<file path="config.mk">
export PLATFORM = ihp-sg13g2
export DESIGN_NAME = riscv_wb_stage_flat
export DESIGN_NICKNAME = d
export VERILOG_FILES = /design/src/rtl/riscv_wb_stage_if.sv /design/src/rtl/riscv_wb_stage.sv /design/src/flat_wrapper.sv
export SDC_FILE = /design/constraint.sdc
export NUM_CORES = 1
export LEC_CHECK = 0
export ABC_AREA = 1
export BUFFER_PORTS_ARGS = -buffer_cell sg13g2_buf_2
export CELL_PAD_IN_SITES_DETAIL_PLACEMENT = 1
export CELL_PAD_IN_SITES_GLOBAL_PLACEMENT = 2
export CORE_MARGIN = 22
export CORE_UTILIZATION = 33
export DETAILED_ROUTE_END_ITERATION = 8
export PLACE_DENSITY = 0.87
export SLEW_MARGIN = 20
export SYNTH_ARGS = -nofsm -noshare
export SYNTH_HDL_FRONTEND = slang
export SYNTH_SLANG_ARGS = --single-unit
</file>
<file path="constraint.sdc">
create_clock -name clk -period 2.9 [get_ports clk]
set_input_delay 0.29 -clock clk [delete_from_list [all_inputs] [get_ports clk]]
set_output_delay 0.29 -clock clk [all_outputs]
set_load 0.005 [all_outputs]
</file>
<file path="src/rtl/riscv_wb_stage_if.sv">
// ---------------------------------------------------------------------------
// riscv_wb_stage_if
// Bundles the MEM-stage request, the data-memory response and the register
// file write port seen by the writeback stage.
//   master : MEM stage / memory side (drives *_i, observes *_o)
//   slave  : writeback stage (observes *_i, drives *_o)
// Ports: none (clock and reset stay plain ports on the modules).
// ---------------------------------------------------------------------------
interface riscv_wb_stage_if #(
    parameter int XLEN   = 32,
    parameter int REG_AW = 5,
    parameter int CNT_W  = 64
) ();
    // MEM stage request
    logic              valid_i;
    logic [REG_AW-1:0] rd_addr_i;
    logic              rd_we_i;
    logic              is_load_i;
    logic [2:0]        funct3_i;
    logic [XLEN-1:0]   alu_result_i;
    // data-memory response
    logic              mem_rvalid_i;
    logic [XLEN-1:0]   mem_rdata_i;
    // writeback side
    logic              stall_o;
    logic              rf_we_o;
    logic [REG_AW-1:0] rf_waddr_o;
    logic [XLEN-1:0]   rf_wdata_o;
    logic              misalign_o;
    logic [CNT_W-1:0]  instret_o;

    modport master (
        output valid_i, rd_addr_i, rd_we_i, is_load_i, funct3_i, alu_result_i,
               mem_rvalid_i, mem_rdata_i,
        input  stall_o, rf_we_o, rf_waddr_o, rf_wdata_o, misalign_o, instret_o
    );

    modport slave (
        input  valid_i, rd_addr_i, rd_we_i, is_load_i, funct3_i, alu_result_i,
               mem_rvalid_i, mem_rdata_i,
        output stall_o, rf_we_o, rf_waddr_o, rf_wdata_o, misalign_o, instret_o
    );
endinterface

</file>
<file path="src/rtl/riscv_wb_stage.sv">
// ---------------------------------------------------------------------------
// riscv_wb_stage
// Registered writeback stage. Non-loads write one cycle after acceptance.
// Loads park in WAIT until the memory response, then the selected byte /
// half / word / double is aligned, extended and written one cycle later.
// Misaligned or illegal loads are dropped with a one-cycle misalign pulse.
// A retired-instruction counter tracks committed results.
// Ports:
//   clk  - rising-edge clock
//   rst  - asynchronous reset, active high
//   bus  - riscv_wb_stage_if.slave (request, memory response, RF write,
//          stall, misalign pulse, instret)
// ---------------------------------------------------------------------------
module riscv_wb_stage #(
    parameter int XLEN   = 32,
    parameter int REG_AW = 5,
    parameter int CNT_W  = 64
) (
    input  logic              clk,
    input  logic              rst,
    riscv_wb_stage_if.slave   bus
);
    localparam int OFF_W = $clog2(XLEN/8);

    typedef enum logic {IDLE, WAIT} state_t;

    state_t state, state_nxt;

    // load context captured at acceptance
    logic [REG_AW-1:0] ld_rd;
    logic              ld_we;
    logic [2:0]        ld_f3;
    logic [OFF_W-1:0]  ld_off;

    // next values of the registered outputs
    logic              we_nxt;
    logic              mis_nxt;
    logic              ret_nxt;
    logic [REG_AW-1:0] waddr_nxt;
    logic [XLEN-1:0]   wdata_nxt;

    // formatted load data and its legality
    logic [XLEN-1:0]   shifted;
    logic [XLEN-1:0]   fmt;
    logic              bad;

    logic accept_alu, accept_ld, resp;

    assign bus.stall_o = (state == WAIT);
    assign accept_alu  = (state == IDLE) && bus.valid_i && !bus.is_load_i;
    assign accept_ld   = (state == IDLE) && bus.valid_i &&  bus.is_load_i;
    assign resp        = (state == WAIT) && bus.mem_rvalid_i;

    // ---- state register ----
    always_ff @(posedge clk or posedge rst) begin
        if (rst) state <= IDLE;
        else     state <= state_nxt;
    end

    // ---- next-state logic ----
    always_comb begin
        state_nxt = state;
        case (state)
            IDLE:    if (accept_ld)        state_nxt = WAIT;
            WAIT:    if (bus.mem_rvalid_i) state_nxt = IDLE;
            default:                       state_nxt = IDLE;
        endcase
    end

    // ---- load formatting ----
    // Bring the addressed bytes down to bit 0, then extend by size/sign.
    always_comb begin
        shifted = bus.mem_rdata_i >> {ld_off, 3'b000};
        fmt     = '0;
        bad     = 1'b0;
        case (ld_f3)
            3'b000: fmt = XLEN'($signed(shifted[7:0]));
            3'b100: fmt = XLEN'(shifted[7:0]);
            3'b001: begin
                fmt = XLEN'($signed(shifted[15:0]));
                bad = ld_off[0];
            end
            3'b101: begin
                fmt = XLEN'(shifted[15:0]);
                bad = ld_off[0];
            end
            3'b010: begin
                fmt = XLEN'($signed(shifted[31:0]));
                bad = (ld_off[1:0] != 2'b00);
            end
            3'b110: begin
                // LWU only exists on RV64
                fmt = XLEN'(shifted[31:0]);
                bad = (XLEN == 32) || (ld_off[1:0] != 2'b00);
            end
            3'b011: begin
                // LD only exists on RV64; full-width pass-through
                fmt = shifted;
                bad = (XLEN == 32) || (ld_off != '0);
            end
            default: bad = 1'b1;
        endcase
    end

    // ---- output logic ----
    // Address/data only move on a real write so they hold otherwise.
    always_comb begin
        we_nxt    = 1'b0;
        mis_nxt   = 1'b0;
        ret_nxt   = 1'b0;
        waddr_nxt = bus.rf_waddr_o;
        wdata_nxt = bus.rf_wdata_o;
        case (state)
            IDLE: begin
                if (accept_alu) begin
                    ret_nxt = 1'b1;
                    we_nxt  = bus.rd_we_i && (bus.rd_addr_i != '0);
                    if (we_nxt) begin
                        waddr_nxt = bus.rd_addr_i;
                        wdata_nxt = bus.alu_result_i;
                    end
                end
            end
            WAIT: begin
                if (resp) begin
                    if (bad) begin
                        mis_nxt = 1'b1;
                    end else begin
                        ret_nxt = 1'b1;
                        we_nxt  = ld_we && (ld_rd != '0);
                        if (we_nxt) begin
                            waddr_nxt = ld_rd;
                            wdata_nxt = fmt;
                        end
                    end
                end
            end
            default: ;
        endcase
    end

    // ---- load context capture ----
    always_ff @(posedge clk or posedge rst) begin
        if (rst) begin
            ld_rd  <= '0;
            ld_we  <= 1'b0;
            ld_f3  <= '0;
            ld_off <= '0;
        end else if (accept_ld) begin
            ld_rd  <= bus.rd_addr_i;
            ld_we  <= bus.rd_we_i;
            ld_f3  <= bus.funct3_i;
            ld_off <= bus.alu_result_i[OFF_W-1:0];
        end
    end

    // ---- registered outputs ----
    always_ff @(posedge clk or posedge rst) begin
        if (rst) begin
            bus.rf_we_o    <= 1'b0;
            bus.rf_waddr_o <= '0;
            bus.rf_wdata_o <= '0;
            bus.misalign_o <= 1'b0;
            bus.instret_o  <= '0;
        end else begin
            bus.rf_we_o    <= we_nxt;
            bus.rf_waddr_o <= waddr_nxt;
            bus.rf_wdata_o <= wdata_nxt;
            bus.misalign_o <= mis_nxt;
            if (ret_nxt) bus.instret_o <= bus.instret_o + 1'b1;
        end
    end
endmodule

</file>
<file path="src/flat_wrapper.sv">
// flat-port wrapper written by rule: the top's interface ports become plain ports
module riscv_wb_stage_flat 
#(
    parameter int XLEN   = 32,
    parameter int REG_AW = 5,
    parameter int CNT_W  = 64
)
  (clk, rst, bus_valid_i, bus_rd_addr_i, bus_rd_we_i, bus_is_load_i, bus_funct3_i, bus_alu_result_i, bus_mem_rvalid_i, bus_mem_rdata_i, bus_stall_o, bus_rf_we_o, bus_rf_waddr_o, bus_rf_wdata_o, bus_misalign_o, bus_instret_o);
  riscv_wb_stage_if #(.XLEN(XLEN), .REG_AW(REG_AW), .CNT_W(CNT_W)) bus_i ();
  input  logic clk;
  input  logic rst;
  input wire logic [$bits(bus_i.valid_i)-1:0] bus_valid_i;
  input wire logic [$bits(bus_i.rd_addr_i)-1:0] bus_rd_addr_i;
  input wire logic [$bits(bus_i.rd_we_i)-1:0] bus_rd_we_i;
  input wire logic [$bits(bus_i.is_load_i)-1:0] bus_is_load_i;
  input wire logic [$bits(bus_i.funct3_i)-1:0] bus_funct3_i;
  input wire logic [$bits(bus_i.alu_result_i)-1:0] bus_alu_result_i;
  input wire logic [$bits(bus_i.mem_rvalid_i)-1:0] bus_mem_rvalid_i;
  input wire logic [$bits(bus_i.mem_rdata_i)-1:0] bus_mem_rdata_i;
  output wire logic [$bits(bus_i.stall_o)-1:0] bus_stall_o;
  output wire logic [$bits(bus_i.rf_we_o)-1:0] bus_rf_we_o;
  output wire logic [$bits(bus_i.rf_waddr_o)-1:0] bus_rf_waddr_o;
  output wire logic [$bits(bus_i.rf_wdata_o)-1:0] bus_rf_wdata_o;
  output wire logic [$bits(bus_i.misalign_o)-1:0] bus_misalign_o;
  output wire logic [$bits(bus_i.instret_o)-1:0] bus_instret_o;
  assign bus_i.valid_i = bus_valid_i;
  assign bus_i.rd_addr_i = bus_rd_addr_i;
  assign bus_i.rd_we_i = bus_rd_we_i;
  assign bus_i.is_load_i = bus_is_load_i;
  assign bus_i.funct3_i = bus_funct3_i;
  assign bus_i.alu_result_i = bus_alu_result_i;
  assign bus_i.mem_rvalid_i = bus_mem_rvalid_i;
  assign bus_i.mem_rdata_i = bus_mem_rdata_i;
  assign bus_stall_o = bus_i.stall_o;
  assign bus_rf_we_o = bus_i.rf_we_o;
  assign bus_rf_waddr_o = bus_i.rf_waddr_o;
  assign bus_rf_wdata_o = bus_i.rf_wdata_o;
  assign bus_misalign_o = bus_i.misalign_o;
  assign bus_instret_o = bus_i.instret_o;
  riscv_wb_stage #(.XLEN(XLEN), .REG_AW(REG_AW), .CNT_W(CNT_W)) u_core (.clk(clk), .rst(rst), .bus(bus_i));
endmodule
</file>
==> results.rst, run 1 <==
.. list-table::
   :header-rows: 1

   * - Metric
     - Value
   * - Outcome
     - complete, but fails checks
   * - Failing checks
     - fanout limit
   * - Critical path arrival
     - 2.14 ns
   * - Final setup violation count
     - 0
   * - Global-route wire length before repair
     - 44200 um
   * - CTS root buf
     - sg13g2_buf_8
   * - Chip height
     - 227 um
   * - Number of buffer cells added on primary ports
     - 181
   * - Crit path capture
     - u_core.bus.rf_wdata_o[16]$_DFFE_PP0P_
   * - Cell taking the most area after synthesis
     - sg13g2_dfrbpq_1
   * - Fraction of final layout cells sized beyond drive strength 1
     - 25.3%
   * - Final slew viol count
     - 0
   * - Stage delay of the slowest cell on the critical path
     - 0.21 ns
   * - Vias in the first global route
     - 6321
   * - Final-report hold violation count
     - 0
   * - Antenna fix cells
     - 0
   * - Relative slew slack
     - 84.5%
   * - Number of placement rows
     - 48
   * - Average instance area after synthesis
     - 14.9 um^2
   * - Number of distinct library cells after synthesis
     - 28
   * - Cell Chain, Critical Path
     - buf_1, buf_1, nand2_1, o21ai_1, o21ai_1, nor3_1, nor2_2, o21ai_1, buf_1, buf_1, a21oi_1, o21ai_1
   * - Average via count per standard cell
     - 5.65
   * - Startpoint types
     - flop
   * - TritonCTS clock tree
     - built
   * - CTS Hold Bufs
     - 0
   * - Maximum fanout encountered on the critical timing path
     - 8
   * - Crit Path Class
     - flop to flop
   * - Mean routed wirelength per cell
     - 29.1 um
   * - Worst VDD drop
     - 5.19 mV
   * - Sequential standard cell area
     - 5630 um^2
   * - Combined area of the multi-input logic cells
     - 4570 um^2
   * - Final period util
     - 65.7%
   * - Total routing usage reported by global routing
     - 7.60%
   * - Synth top area share
     - 51.0%
   * - Terminus of the critical flop-to-flop path
     - u_core.bus.rf_wdata_o[16]$_DFFE_PP0P_
   * - Upper clock frequency limit
     - 0.525 GHz
   * - Latest clock arrival within the worst-skew pair
     - 0.37 ns
   * - Cell Count Post-Placement
     - 948
   * - DP HPWL
     - 24000 um
   * - CTS Buffer Depth
     - 3
   * - Fraction of the yosys area taken by sequential cells
     - 51.0%
   * - Die span in x
     - 227 um
   * - Nets in the synthesized netlist
     - 817
   * - Vias
     - 5704
   * - Levels on crit path
     - 12
   * - Endpoint type of the worst setup path
     - flop
   * - Post-CTS clock slew at the launch and capture registers of the worst setup and hold paths
     - 0.02 ns
   * - LEAKAGE
     - 1160 nW
   * - Netlist area before placement
     - 11000 um^2
   * - Num tapcells
     - 0
   * - Post-detailed-route count of antenna-violating nets
     - 0
   * - Setup bufs post-CTS
     - 0
   * - Number of warnings printed during yosys synthesis
     - 1
   * - Number of antenna violations at the first check in global routing
     - 0
   * - Floorplan Core Area
     - 33100 um^2
   * - Class of the worst hold path
     - input port to flop
   * - Reg2Reg Launch Point
     - u_core.ld_off[0]$_DFFE_PP0P_
   * - Worst Tran Pin Value
     - 0.388 ns
   * - Unrepaired setup endpoints after global routing
     - no
   * - Top area cells in the synthesized netlist
     - sg13g2_dfrbpq_1 (51%), sg13g2_nand2_1 (7.4%), sg13g2_o21ai_1 (7.3%)
   * - Critical path buffers and inverters
     - 4
   * - Areal power density over the cells
     - 401 nW/um^2
   * - Count of non-filler cells in the finished layout
     - 1010
   * - Number of cells traversed by the worst register-to-register path
     - 12
   * - Category of cells accounting for the largest share of critical-path delay
     - buffers and inverters
   * - Total length of routed wires
     - 29400 um
   * - Drt first-iter violations
     - 198
   * - Sink Count
     - 115
   * - Global placement routability congestion
     - 0.524
   * - Number of max-fanout violations in the final report
     - 1
   * - CTS HTree Levels
     - 5
   * - Most frequent cells in the layout
     - sg13g2_buf_2 (181), sg13g2_inv_1 (116), sg13g2_dfrbpq_1 (115)
   * - Req. time, crit path
     - 3.13 ns
   * - Post-route DRC
     - 0
   * - Number of instances resized during post-cts repair
     - 0
   * - Most common library cell in the layout ignoring fill and taps
     - sg13g2_buf_2
   * - Layout overhead on the synthesized area
     - 30.7%
   * - Critical path startpoint
     - u_core.ld_off[0]$_DFFE_PP0P_
   * - Total clock buffers created by CTS
     - 49
   * - Setup TNS
     - 0 ns
   * - Filler instances
     - 2368
   * - Area enclosed by the die boundary
     - 51500 um^2
   * - Largest clock skew in the final design
     - 0.00607 ns
   * - Final worst path period need
     - 1.91 ns
   * - Setup slack of the worst register-to-register path
     - 0.99 ns
   * - Largest net degree at the start of global routing
     - 17
   * - Maximum Capacitance Violations
     - 0
   * - GRT overflow
     - 0
   * - Initial Util
     - 33.4%
   * - Flip-flop and latch count after synthesis
     - 115
   * - Slowest stage cell on the critical path
     - sg13g2_dfrbpq_1
   * - Count of mapped cells out of synthesis
     - 739
   * - Number of placed I/O pins
     - 182
   * - Number of nets in the finished design
     - 1077
   * - Number of search-and-repair iterations in the first detailed-routing pass
     - 4
## cell usage after synthesis
cell,n
sg13g2_inv_1,103
sg13g2_and3_1,2
sg13g2_mux2_1,6
sg13g2_nand3_1,48
sg13g2_o21ai_1,89
sg13g2_and2_1,4
sg13g2_nor2b_1,15
sg13g2_buf_4,1
sg13g2_or2_1,1
sg13g2_a21oi_1,63
sg13g2_nand4_1,11
sg13g2_nor3_1,11
sg13g2_nand2_2,7
sg13g2_xor2_1,10
sg13g2_inv_2,4
sg13g2_a21o_1,6
sg13g2_buf_1,19
sg13g2_nor2b_2,5
sg13g2_nor3_2,5
sg13g2_nand2_1,113
sg13g2_dfrbpq_1,115
sg13g2_nor2_1,33
sg13g2_nor2_2,5
sg13g2_buf_2,11
sg13g2_a22oi_1,1
sg13g2_nor4_1,2
sg13g2_xnor2_1,34
sg13g2_nand2b_1,15
## where the power goes
group          internal (mW)  switching (mW)
sequential              2.56           0.126
clock                   1.64           0.653
combinational          0.366           0.440
## final cells by class
| class | instances | area share [%] |
|---|---|---|
| clock inverter | 13 | 0.490 |
| timing repair buffer | 240 | 14.3 |
| clock buffer | 49 | 10.4 |
| inverter | 107 | 4.08 |
| multi-input combinational | 486 | 31.6 |
| sequential | 115 | 39.0 |
## worst min-delay path by stage
stage,from,endpoint,depth (start not counted)
finish,bus_mem_rvalid_i,u_core.bus.stall_o$_DFF_PP0_,2
floorplan,u_core.bus.instret_o[63]$_DFFE_PP0P_,u_core.bus.instret_o[63]$_DFFE_PP0P_,1
global route,bus_mem_rvalid_i,u_core.bus.stall_o$_DFF_PP0_,2
CTS,bus_mem_rvalid_i,u_core.bus.stall_o$_DFF_PP0_,2
global placement,u_core.bus.instret_o[63]$_DFFE_PP0P_,u_core.bus.instret_o[63]$_DFFE_PP0P_,1
detailed placement,u_core.bus.rf_wdata_o[22]$_DFFE_PP0P_,u_core.bus.rf_wdata_o[22]$_DFFE_PP0P_,2
## registers in the layout, indices dropped and copies added, names as in the netlist
signal / count
u_core.bus.instret_o: 64
u_core.bus.misalign_o: 1
u_core.bus.rf_waddr_o: 5
u_core.bus.rf_wdata_o: 32
u_core.bus.rf_we_o: 1
u_core.bus.stall_o: 1
u_core.ld_f3: 3
u_core.ld_off: 2
u_core.ld_rd: 5
u_core.ld_we: 1
## stage by stage
stage | cell area, um^2 | util, % | setup slack (ns) | hold slack [ns] | total power [mW]
after floorplan | 11000 | - | 0.430 | 0.268 | 3.09
after global placement | 12900 | 38.9 | 1.05 | 0.270 | 3.52
after detailed placement | 12900 | 38.9 | 0.999 | 0.284 | 3.54
after CTS | 14400 | 43.6 | 1.02 | 0.0552 | 5.85
after global routing | 14400 | 43.6 | 0.830 | 0.0550 | 6.05
final | 14400 | 43.6 | 0.994 | 0.0778 | 5.80
## worst register-to-register path, stage delays in order, from the launching register on
cell,delay [ns]
sg13g2_dfrbpq_1,0.21
sg13g2_buf_1,0.18
sg13g2_buf_1,0.19
sg13g2_nand2_1,0.08
sg13g2_o21ai_1,0.08
sg13g2_o21ai_1,0.12
sg13g2_nor3_1,0.13
sg13g2_nor2_2,0.06
sg13g2_o21ai_1,0.13
sg13g2_buf_1,0.21
sg13g2_buf_1,0.19
sg13g2_a21oi_1,0.08
sg13g2_o21ai_1,0.12
## cells by family (layout without fill, tap and decap cells)
family / count (synthesis) / after routing / share of synthesized area (%)
flops: 115 / 115 / 51.0
compound gates: 159 / 159 / 13.3
xor+xnor: 44 / 44 / 5.78
mux: 6 / 6 / 0.986
buf+inv: 138 / 409 / 7.62
simple gates: 277 / 277 / 21.3
## per-layer routing
metal / up-vias / global-route usage (%) / wire length, um
Metal1: 3015 / - / -
Metal2: 2639 / 18.8 / 16000
Metal3: 50 / 12.1 / 13000
Metal4: 0 / 0.232 / 370
Metal5: - / 0 / 0
Power figures use the tool's default switching activity.
==> inputs of run 2 (changes only) <==
==> constraint.sdc (replaced) <==
create_clock -name clk -period 1.9 [get_ports clk]
set_input_delay 0.19 -clock clk [delete_from_list [all_inputs] [get_ports clk]]
set_output_delay 0.19 -clock clk [all_outputs]
set_load 0.005 [all_outputs]
==> run 2 against run 1 <==
  * The flow still finishes with violations (fanout limit)
  * Die area unchanged
  * Worst setup slack got worse by 0.77 ns
  * Via count increased by 0.44%
  * Power increased by 53%
  * Sequential power increased by 53%
  * Cell area increased by 0.59%
  * Fmax increased by 14%
  * Register-to-register slack got worse by 0.77 ns
  * Sequential cell count unchanged
  * Global-route usage increased by 0.064 points
  * Final cell count increased by 0.59%
  * First-iteration DRC count increased by 33%
==> results.rst, run 2 (synthesis gave the netlist of run 1 again) <==
.. list-table::
   :header-rows: 1

   * - Metric
     - Value
   * - Post-route worst hold slack
     - 0.0200 ns (was 0.0778 ns)
   * - Largest register FFs
     - 64 (unchanged)
   * - Antenna fix cells
     - 0 (unchanged)
   * - Total Metal4 wirelength after detailed routing
     - 529 um (was 370 um)
   * - CTS Buffer Depth
     - 3 (unchanged)
   * - Internal power contribution
     - 6.99 mW (was 4.58 mW)
   * - Stage delay of the slowest cell on the critical path
     - 0.20 ns (was 0.21 ns)
   * - Global-route wire length before repair
     - 44400 um (was 44200 um)
   * - Largest net degree at the start of global routing
     - 17 (unchanged)
   * - Largest clock skew in the final design
     - 0.00782 ns (was 0.00607 ns)
   * - Metal2 Wirelength
     - 15900 um (was 16000 um)
   * - GRT overflow
     - 0 (unchanged)
   * - Category of cells accounting for the largest share of critical-path delay
     - buffers and inverters (unchanged)
   * - GR Util Metal2
     - 18.8% (about the same)
   * - Number of nets in the finished design
     - 1083 (was 1077)
   * - Global placement routability congestion
     - 0.523 (was 0.524)
   * - Layout overhead on the synthesized area
     - 31.5% (was 30.7%)
   * - Fraction of final layout cells sized beyond drive strength 1
     - 25.9% (was 25.3%)
   * - TritonCTS clock tree
     - built (unchanged)
   * - Number of antenna violations at the first check in global routing
     - 0 (unchanged)
   * - Slowest stage cell on the critical path
     - sg13g2_dfrbpq_1 (unchanged)
   * - Latest clock arrival within the worst-skew pair
     - 0.37 ns (about the same)
   * - Critical path arrival
     - 1.92 ns (was 2.14 ns)
   * - Metal3 wirelength from detailed routing
     - 13300 um (was 13000 um)
   * - Relative slew slack
     - 76.1% (was 84.5%)
   * - Upper clock frequency limit
     - 0.597 GHz (was 0.525 GHz)
   * - Post-CTS clock slew at the launch and capture registers of the worst setup and hold paths
     - 0.02 ns (about the same)
   * - CTS HTree Levels
     - 5 (unchanged)
   * - Mean routed wirelength per cell
     - 29.3 um (was 29.1 um)
   * - LEAKAGE
     - 1150 nW (was 1160 nW)
   * - Most frequent cells in the layout
     - sg13g2_buf_2 (185), sg13g2_inv_1 (115), sg13g2_dfrbpq_1 (115) (was sg13g2_buf_2 (181), sg13g2_inv_1 (116), sg13g2_dfrbpq_1 (115))
   * - Count of non-filler cells in the finished layout
     - 1016 (was 1010)
   * - Clock share of power
     - 39.6% (was 39.7%)
   * - Initial Util
     - 33.4% (unchanged)
   * - Req. time, crit path
     - 2.14 ns (was 3.13 ns)
   * - Outcome
     - complete, but fails checks (unchanged)
   * - Maximum Capacitance Violations
     - 0 (unchanged)
   * - Die span in x
     - 227 um (unchanged)
   * - Cell Chain, Critical Path
     - inv_2, nand2_2, o21ai_1, nand3_1, nand2_2, buf_2, buf_1, buf_1, nand4_1, xnor2_1 (was buf_1, buf_1, nand2_1, o21ai_1, o21ai_1, nor3_1, nor2_2, o21ai_1, buf_1, buf_1, a21oi_1, o21ai_1)
   * - Sink Count
     - 115 (unchanged)
   * - Number of placed I/O pins
     - 182 (unchanged)
   * - Most common library cell in the layout ignoring fill and taps
     - sg13g2_buf_2 (unchanged)
   * - Critical path buffers and inverters
     - 4 (unchanged)
   * - Failing checks
     - fanout limit (unchanged)
   * - Class of the worst hold path
     - input port to flop (unchanged)
   * - Setup TNS
     - 0 ns (unchanged)
   * - Maximum fanout encountered on the critical timing path
     - 8 (unchanged)
   * - Endpoint type of the worst setup path
     - flop (unchanged)
   * - Startpoint types
     - flop (unchanged)
   * - CTS root buf
     - sg13g2_buf_8 (unchanged)
   * - Cell Count Post-Placement
     - 953 (was 948)
   * - Number of search-and-repair iterations in the first detailed-routing pass
     - 4 (unchanged)
   * - Final worst-path setup slack
     - 0.225 ns (was 0.994 ns)
   * - Largest Register
     - u_core.bus.instret_o (unchanged)
   * - Number of buffer cells added on primary ports
     - 181 (unchanged)
   * - Floorplan Core Area
     - 33100 um^2 (unchanged)
   * - Number of placement rows
     - 48 (unchanged)
   * - Psw
     - 1.88 mW (was 1.22 mW)
   * - Vias
     - 5729 (was 5704)
   * - Unrepaired setup endpoints after global routing
     - no (unchanged)
   * - Drt first-iter violations
     - 263 (was 198)
   * - Post-route DRC
     - 0 (unchanged)
   * - Reg power frac
     - 46.4% (about the same)
   * - GR Util Metal4
     - 0.0772% (was 0.232%)
   * - Final period util
     - 88.2% (was 65.7%)
   * - Final-report hold violation count
     - 0 (unchanged)
   * - DP HPWL
     - 24100 um (was 24000 um)
   * - Vias in the first global route
     - 6232 (was 6321)
   * - Worst VDD drop
     - 7.98 mV (was 5.19 mV)
   * - Average via count per standard cell
     - 5.64 (was 5.65)
   * - Total length of routed wires
     - 29800 um (was 29400 um)
   * - Area enclosed by the die boundary
     - 51500 um^2 (unchanged)
   * - Top Registers
     - u_core.bus.instret_o (64), u_core.bus.rf_wdata_o (32) (unchanged)
   * - Number of max-fanout violations in the final report
     - 1 (unchanged)
   * - Final worst path period need
     - 1.68 ns (was 1.91 ns)
   * - Fraction of power consumed by combinational cells
     - 14.0% (was 13.9%)
   * - GRT Max-Usage Layer
     - Metal2 (unchanged)
   * - Share of total power consumed by net switching
     - 21.2% (was 21.0%)
   * - Placement Setup Slack
     - 0.207 ns (was 0.999 ns)
   * - Final setup violation count
     - 0 (unchanged)
   * - Total clock buffers created by CTS
     - 49 (unchanged)
   * - Worst Tran Pin Value
     - 0.600 ns (was 0.388 ns)
   * - Num tapcells
     - 0 (unchanged)
   * - Metal3 Track Usage GR
     - 12.4% (was 12.1%)
   * - Final slew viol count
     - 0 (unchanged)
   * - Areal power density over the cells
     - 611 nW/um^2 (was 401 nW/um^2)
   * - Crit Path Class
     - flop to flop (unchanged)
   * - Chip height
     - 227 um (unchanged)
   * - Post-detailed-route count of antenna-violating nets
     - 0 (unchanged)
   * - Total routing usage reported by global routing
     - 7.66% (was 7.60%)
-- run 2: cell count changes in the layout (fill, tap and decap cells not counted) --
cell,before,now
sg13g2_buf_2,181,185
sg13g2_buf_4,0,1
sg13g2_buf_8,33,34
sg13g2_inv_2,4,5
sg13g2_buf_1,59,58
sg13g2_dlygate4sd3_1,0,1
sg13g2_inv_1,116,115
-- run 2: power by group through the flow --
stage	registers, mW	clock network [mW]	logic [mW]
after floorplan	4.10	0	0.606
after global placement	4.13	0	1.24
after detailed placement	4.14	0	1.26
after CTS	4.12	3.56	1.27
after global routing	4.16	3.70	1.40
final	4.12	3.52	1.24
-- run 2: worst paths after layout --
| kind | from | endpoint | slack, ns | cells after the start |
|---|---|---|---|---|
| worst max-delay path | u_core.ld_f3[0]$_DFFE_PP0P_ | u_core.bus.instret_o[56]$_DFFE_PP0P_ | 0.22 | 10 |
| worst min-delay path | bus_funct3_i[1] | u_core.ld_f3[1]$_DFFE_PP0P_ | 0.02 | 3 |
| worst max register to register | u_core.ld_f3[0]$_DFFE_PP0P_ | u_core.bus.instret_o[56]$_DFFE_PP0P_ | 0.22 | 10 |
| worst min register to register | u_core.bus.instret_o[63]$_DFFE_PP0P_ | u_core.bus.instret_o[63]$_DFFE_PP0P_ | 0.29 | 1 |
| max in group asynchronous | rst | u_core.bus.instret_o[5]$_DFFE_PP0P_ | 1.25 | 5 |
| min in group asynchronous | rst | u_core.bus.rf_wdata_o[29]$_DFFE_PP0P_ | 0.25 | 3 |
-- run 2: repair_timing --
action	in CTS	in global routing
resized for setup	0	0
setup buffers	0	0
hold buffers	1	0
setup endpoints to repair	0	0
hold endpoints to repair	2	0
-- run 2: per-stage QoR --
step / util [%] / power (mW) / area (um^2)
after global placement: 39.1 / 5.38 / 12900
after global routing: 43.9 / 9.26 / 14500
final: 43.9 / 8.87 / 14500
after floorplan: - / 4.71 / 11000
after detailed placement: 39.1 / 5.40 / 12900
after CTS: 43.9 / 8.96 / 14500
-- run 2: area by class of cell --
cell class | instances | area (um^2)
clock inverters | 13 | 70.8
flip-flops and latches | 115 | 5630
multi-input cells | 486 | 4570
fillers | 2381 | 18600
clock buffers | 49 | 1500
repair buffers | 246 | 2150
inverters | 107 | 591
-- run 2: worst reg2reg max path: cells and delay by family (launching register included) --
kind / cells / stage delay, ns
AO/OA/AOI/OAI: 1 / 0.14
XOR/XNOR: 1 / 0.12
buffers and inverters: 4 / 0.55
flip-flops: 1 / 0.20
AND/OR/NAND/NOR: 4 / 0.55
-- run 2: layer usage --
metal   share of wire, %  up-vias
Metal2                53     2632
Metal3                45       64
Metal1                 -     3033
Metal5                 0        -
Metal4               1.8        0
==> inputs of run 3 (changes only) <==
--- a/config.mk
+++ b/config.mk
@@ -13,7 +13,9 @@
 export CORE_UTILIZATION = 33
 export DETAILED_ROUTE_END_ITERATION = 8
 export PLACE_DENSITY = 0.87
+export SETUP_SLACK_MARGIN = 0.5
 export SLEW_MARGIN = 20
 export SYNTH_ARGS = -nofsm -noshare
 export SYNTH_HDL_FRONTEND = slang
 export SYNTH_SLANG_ARGS = --single-unit
+export TNS_END_PERCENT = 20
==> run 3 against run 2 <==
  * The flow still finishes with violations (fanout limit)
  * First-iteration DRC count decreased by 13%
  * Count of clock-buffer cells in the layout is the same
  * Wire length is 5.5% higher
  * Combinational power grew 9.7%
  * Critical path type unchanged
  * Highest routed layer unchanged
==> results.rst, run 3 (synthesis gave the netlist of run 1 again) <==
.. list-table::
   :header-rows: 1

   * - Metric
     - Value
   * - Outcome
     - complete, but fails checks (unchanged)
   * - Failing checks
     - fanout limit (unchanged)
   * - Final setup violation count
     - 0 (unchanged)
   * - Final-report hold violation count
     - 0 (unchanged)
   * - Sink Count
     - 115 (unchanged)
   * - Share of total power consumed by net switching
     - 21.5% (was 21.2%)
   * - Largest clock skew in the final design
     - 0.0152 ns (was 0.00782 ns)
   * - Number of antenna violations at the first check in global routing
     - 0 (unchanged)
   * - Global-route wire length before repair
     - 45400 um (was 44400 um)
   * - Mean routed wirelength per cell
     - 28.8 um (was 29.3 um)
   * - Num tapcells
     - 0 (unchanged)
   * - Post-route DRC
     - 0 (unchanged)
   * - Worst VDD drop
     - 9.52 mV (was 7.98 mV)
   * - Areal power density over the cells
     - 587 nW/um^2 (was 611 nW/um^2)
   * - Worst Tran Pin Value
     - 0.401 ns (was 0.600 ns)
   * - Floorplan Core Area
     - 33100 um^2 (unchanged)
   * - Class of the worst hold path
     - input port to flop (unchanged)
   * - Stage delay of the slowest cell on the critical path
     - 0.19 ns (was 0.20 ns)
   * - Psw
     - 1.94 mW (was 1.88 mW)
   * - Maximum Capacitance Violations
     - 0 (unchanged)
   * - Post-detailed-route count of antenna-violating nets
     - 0 (unchanged)
   * - Most frequent cells in the layout
     - sg13g2_buf_2 (194), sg13g2_buf_1 (116), sg13g2_inv_1 (112) (was sg13g2_buf_2 (185), sg13g2_inv_1 (115), sg13g2_dfrbpq_1 (115))
   * - Drt first-iter violations
     - 229 (was 263)
   * - CTS Buffer Depth
     - 3 (unchanged)
   * - Most common library cell in the layout ignoring fill and taps
     - sg13g2_buf_2 (unchanged)
   * - GRT overflow
     - 0 (unchanged)
   * - Setup TNS
     - 0 ns (unchanged)
   * - Largest net degree at the start of global routing
     - 17 (unchanged)
   * - Startpoint types
     - flop (unchanged)
   * - Critical path arrival
     - 1.73 ns (was 1.92 ns)
   * - CTS root buf
     - sg13g2_buf_8 (unchanged)
   * - Fraction of final layout cells sized beyond drive strength 1
     - 30.6% (was 25.9%)
   * - Number of placed I/O pins
     - 182 (unchanged)
   * - Critical path buffers and inverters
     - 3 (was 4)
   * - Vias
     - 6021 (was 5729)
   * - Maximum fanout encountered on the critical timing path
     - 6 (was 8)
   * - Number of nets in the finished design
     - 1158 (was 1083)
   * - Total routing usage reported by global routing
     - 7.82% (was 7.66%)
   * - Number of search-and-repair iterations in the first detailed-routing pass
     - 4 (unchanged)
   * - Area enclosed by the die boundary
     - 51500 um^2 (unchanged)
   * - Number of buffer cells added on primary ports
     - 181 (unchanged)
   * - Average via count per standard cell
     - 5.52 (was 5.64)
   * - Final period util
     - 77.9% (was 88.2%)
   * - Filler instances
     - 2324 (was 2381)
   * - Largest register FFs
     - 64 (unchanged)
   * - Power after layout
     - 9.02 mW (was 8.87 mW)
   * - Metal3 Track Usage GR
     - 12.5% (was 12.4%)
   * - Vias in the first global route
     - 6402 (was 6232)
   * - Relative slew slack
     - 84.0% (was 76.1%)
   * - Largest Register
     - u_core.bus.instret_o (unchanged)
   * - DP HPWL
     - 23900 um (was 24100 um)
   * - Crit Path Class
     - flop to flop (unchanged)
   * - Antenna fix cells
     - 0 (unchanged)
   * - Req. time, crit path
     - 2.15 ns (was 2.14 ns)
   * - Cell Chain, Critical Path
     - inv_4, nand2_2, o21ai_1, nand3_1, nand2_2, buf_2, nand3_1, nor3_2, buf_2, nand2_2, xnor2_1 (was inv_2, nand2_2, o21ai_1, nand3_1, nand2_2, buf_2, buf_1, buf_1, nand4_1, xnor2_1)
   * - Slowest stage cell on the critical path
     - sg13g2_dfrbpq_2 (was sg13g2_dfrbpq_1)
   * - Initial Util
     - 33.4% (unchanged)
   * - Final worst path period need
     - 1.48 ns (was 1.68 ns)
   * - Endpoint type of the worst setup path
     - flop (unchanged)
   * - Number of max-fanout violations in the final report
     - 1 (unchanged)
   * - GR Util Metal2
     - 19.4% (was 18.8%)
   * - GR Util Metal4
     - 0.0944% (was 0.0772%)
   * - Total clock buffers created by CTS
     - 49 (unchanged)
   * - Latest clock arrival within the worst-skew pair
     - 0.38 ns (was 0.37 ns)
   * - Area after DPL
     - 12900 um^2 (about the same)
   * - Unrepaired setup endpoints after global routing
     - yes (was no)
   * - Global placement routability congestion
     - 0.528 (was 0.523)
   * - Post-route worst hold slack
     - 0.0242 ns (was 0.0200 ns)
   * - Final standard cell area without fillers
     - 15400 um^2 (was 14500 um^2)
   * - Category of cells accounting for the largest share of critical-path delay
     - simple AND/OR/NAND/NOR gates (was buffers and inverters)
   * - Die span in x
     - 227 um (unchanged)
   * - Total length of routed wires
     - 31400 um (was 29800 um)
   * - LEAKAGE
     - 1110 nW (was 1150 nW)
   * - Top Registers
     - u_core.bus.instret_o (64), u_core.bus.rf_wdata_o (32) (unchanged)
   * - Fraction of power consumed by combinational cells
     - 15.0% (was 14.0%)
   * - Upper clock frequency limit
     - 0.676 GHz (was 0.597 GHz)
   * - GRT Max-Usage Layer
     - Metal2 (unchanged)
   * - Final slew viol count
     - 0 (unchanged)
   * - Post-CTS clock slew at the launch and capture registers of the worst setup and hold paths
     - 0.02 ns (about the same)
   * - Number of placement rows
     - 48 (unchanged)
   * - Internal power contribution
     - 7.08 mW (was 6.99 mW)
   * - Layout overhead on the synthesized area
     - 39.1% (was 31.5%)
   * - Placement Setup Slack
     - 0.187 ns (was 0.207 ns)
   * - TritonCTS clock tree
     - built (unchanged)
   * - Chip height
     - 227 um (unchanged)
   * - Final worst-path setup slack
     - 0.420 ns (was 0.225 ns)
   * - CTS HTree Levels
     - 5 (unchanged)
   * - Clock share of power
     - 39.3% (was 39.6%)
   * - Reg power frac
     - 45.7% (was 46.4%)
   * - Most frequent CP cell
     - sg13g2_nand2_2
==> run 3: metrics by stage <==
stage	instances	utilization (%)
after floorplan	739	-
after global placement	955	39.1
after detailed placement	955	39.1
after CTS	1045	44.9
after global routing	1091	46.4
final	1091	46.4
==> run 3: power by group through the flow <==
stage	logic (mW)	registers, mW	clock network (mW)
6_report	1.36	4.12	3.54
5_1_grt	1.52	4.16	3.71
4_1_cts	1.33	4.12	3.56
3_5_place_dp	1.27	4.13	0
3_3_place_gp	1.25	4.12	0
2_1_floorplan	0.606	4.09	0
==> run 3: area by class of cell <==
type	count	area, um^2	share of cell area [%]
Multi-Input combinational cell	486	4710	30.7
Clock buffer	49	1500	9.79
Sequential cell	115	5660	36.9
Timing Repair Buffer	321	2810	18.3
Clock inverter	13	70.8	0.460
Inverter	107	608	3.96
==> run 3: repair_timing <==
action                                  CTS  global route
hold buffers                              1             0
hold endpoints to repair                  2             0
gates resized for setup                  36            48
setup buffers                            27            46
pin swaps                                13            27
endpoints found under the setup margin   79            92
==> run 3: routing by layer <==
metal,wire (um),up-vias
Metal5,0,-
Metal4,560,0
Metal3,13800,70
Metal2,17000,2778
Metal1,-,3173
==> run 3: tightest hold or removal path, cell delays in order <==
cell            delay, ns
sg13g2_buf_2         0.06
sg13g2_nor2_1        0.04
sg13g2_a21oi_1       0.04
==> run 3: path summary, 6_finish.rpt <==
| check | to | slack, ns | from | cells after the start |
|---|---|---|---|---|
| setup / recovery | u_core.bus.instret_o[25]$_DFFE_PP0P_ | 0.42 | u_core.ld_f3[0]$_DFFE_PP0P_ | 11 |
| hold / removal | u_core.ld_f3[1]$_DFFE_PP0P_ | 0.02 | bus_funct3_i[1] | 3 |
| setup reg to reg | u_core.bus.instret_o[25]$_DFFE_PP0P_ | 0.42 | u_core.ld_f3[0]$_DFFE_PP0P_ | 11 |
| hold reg to reg | u_core.bus.instret_o[63]$_DFFE_PP0P_ | 0.27 | u_core.bus.instret_o[63]$_DFFE_PP0P_ | 1 |
| max in group asynchronous | u_core.bus.rf_wdata_o[26]$_DFFE_PP0P_ | 1.27 | rst | 4 |
| min in group asynchronous | u_core.bus.instret_o[19]$_DFFE_PP0P_ | 0.06 | rst | 2 |
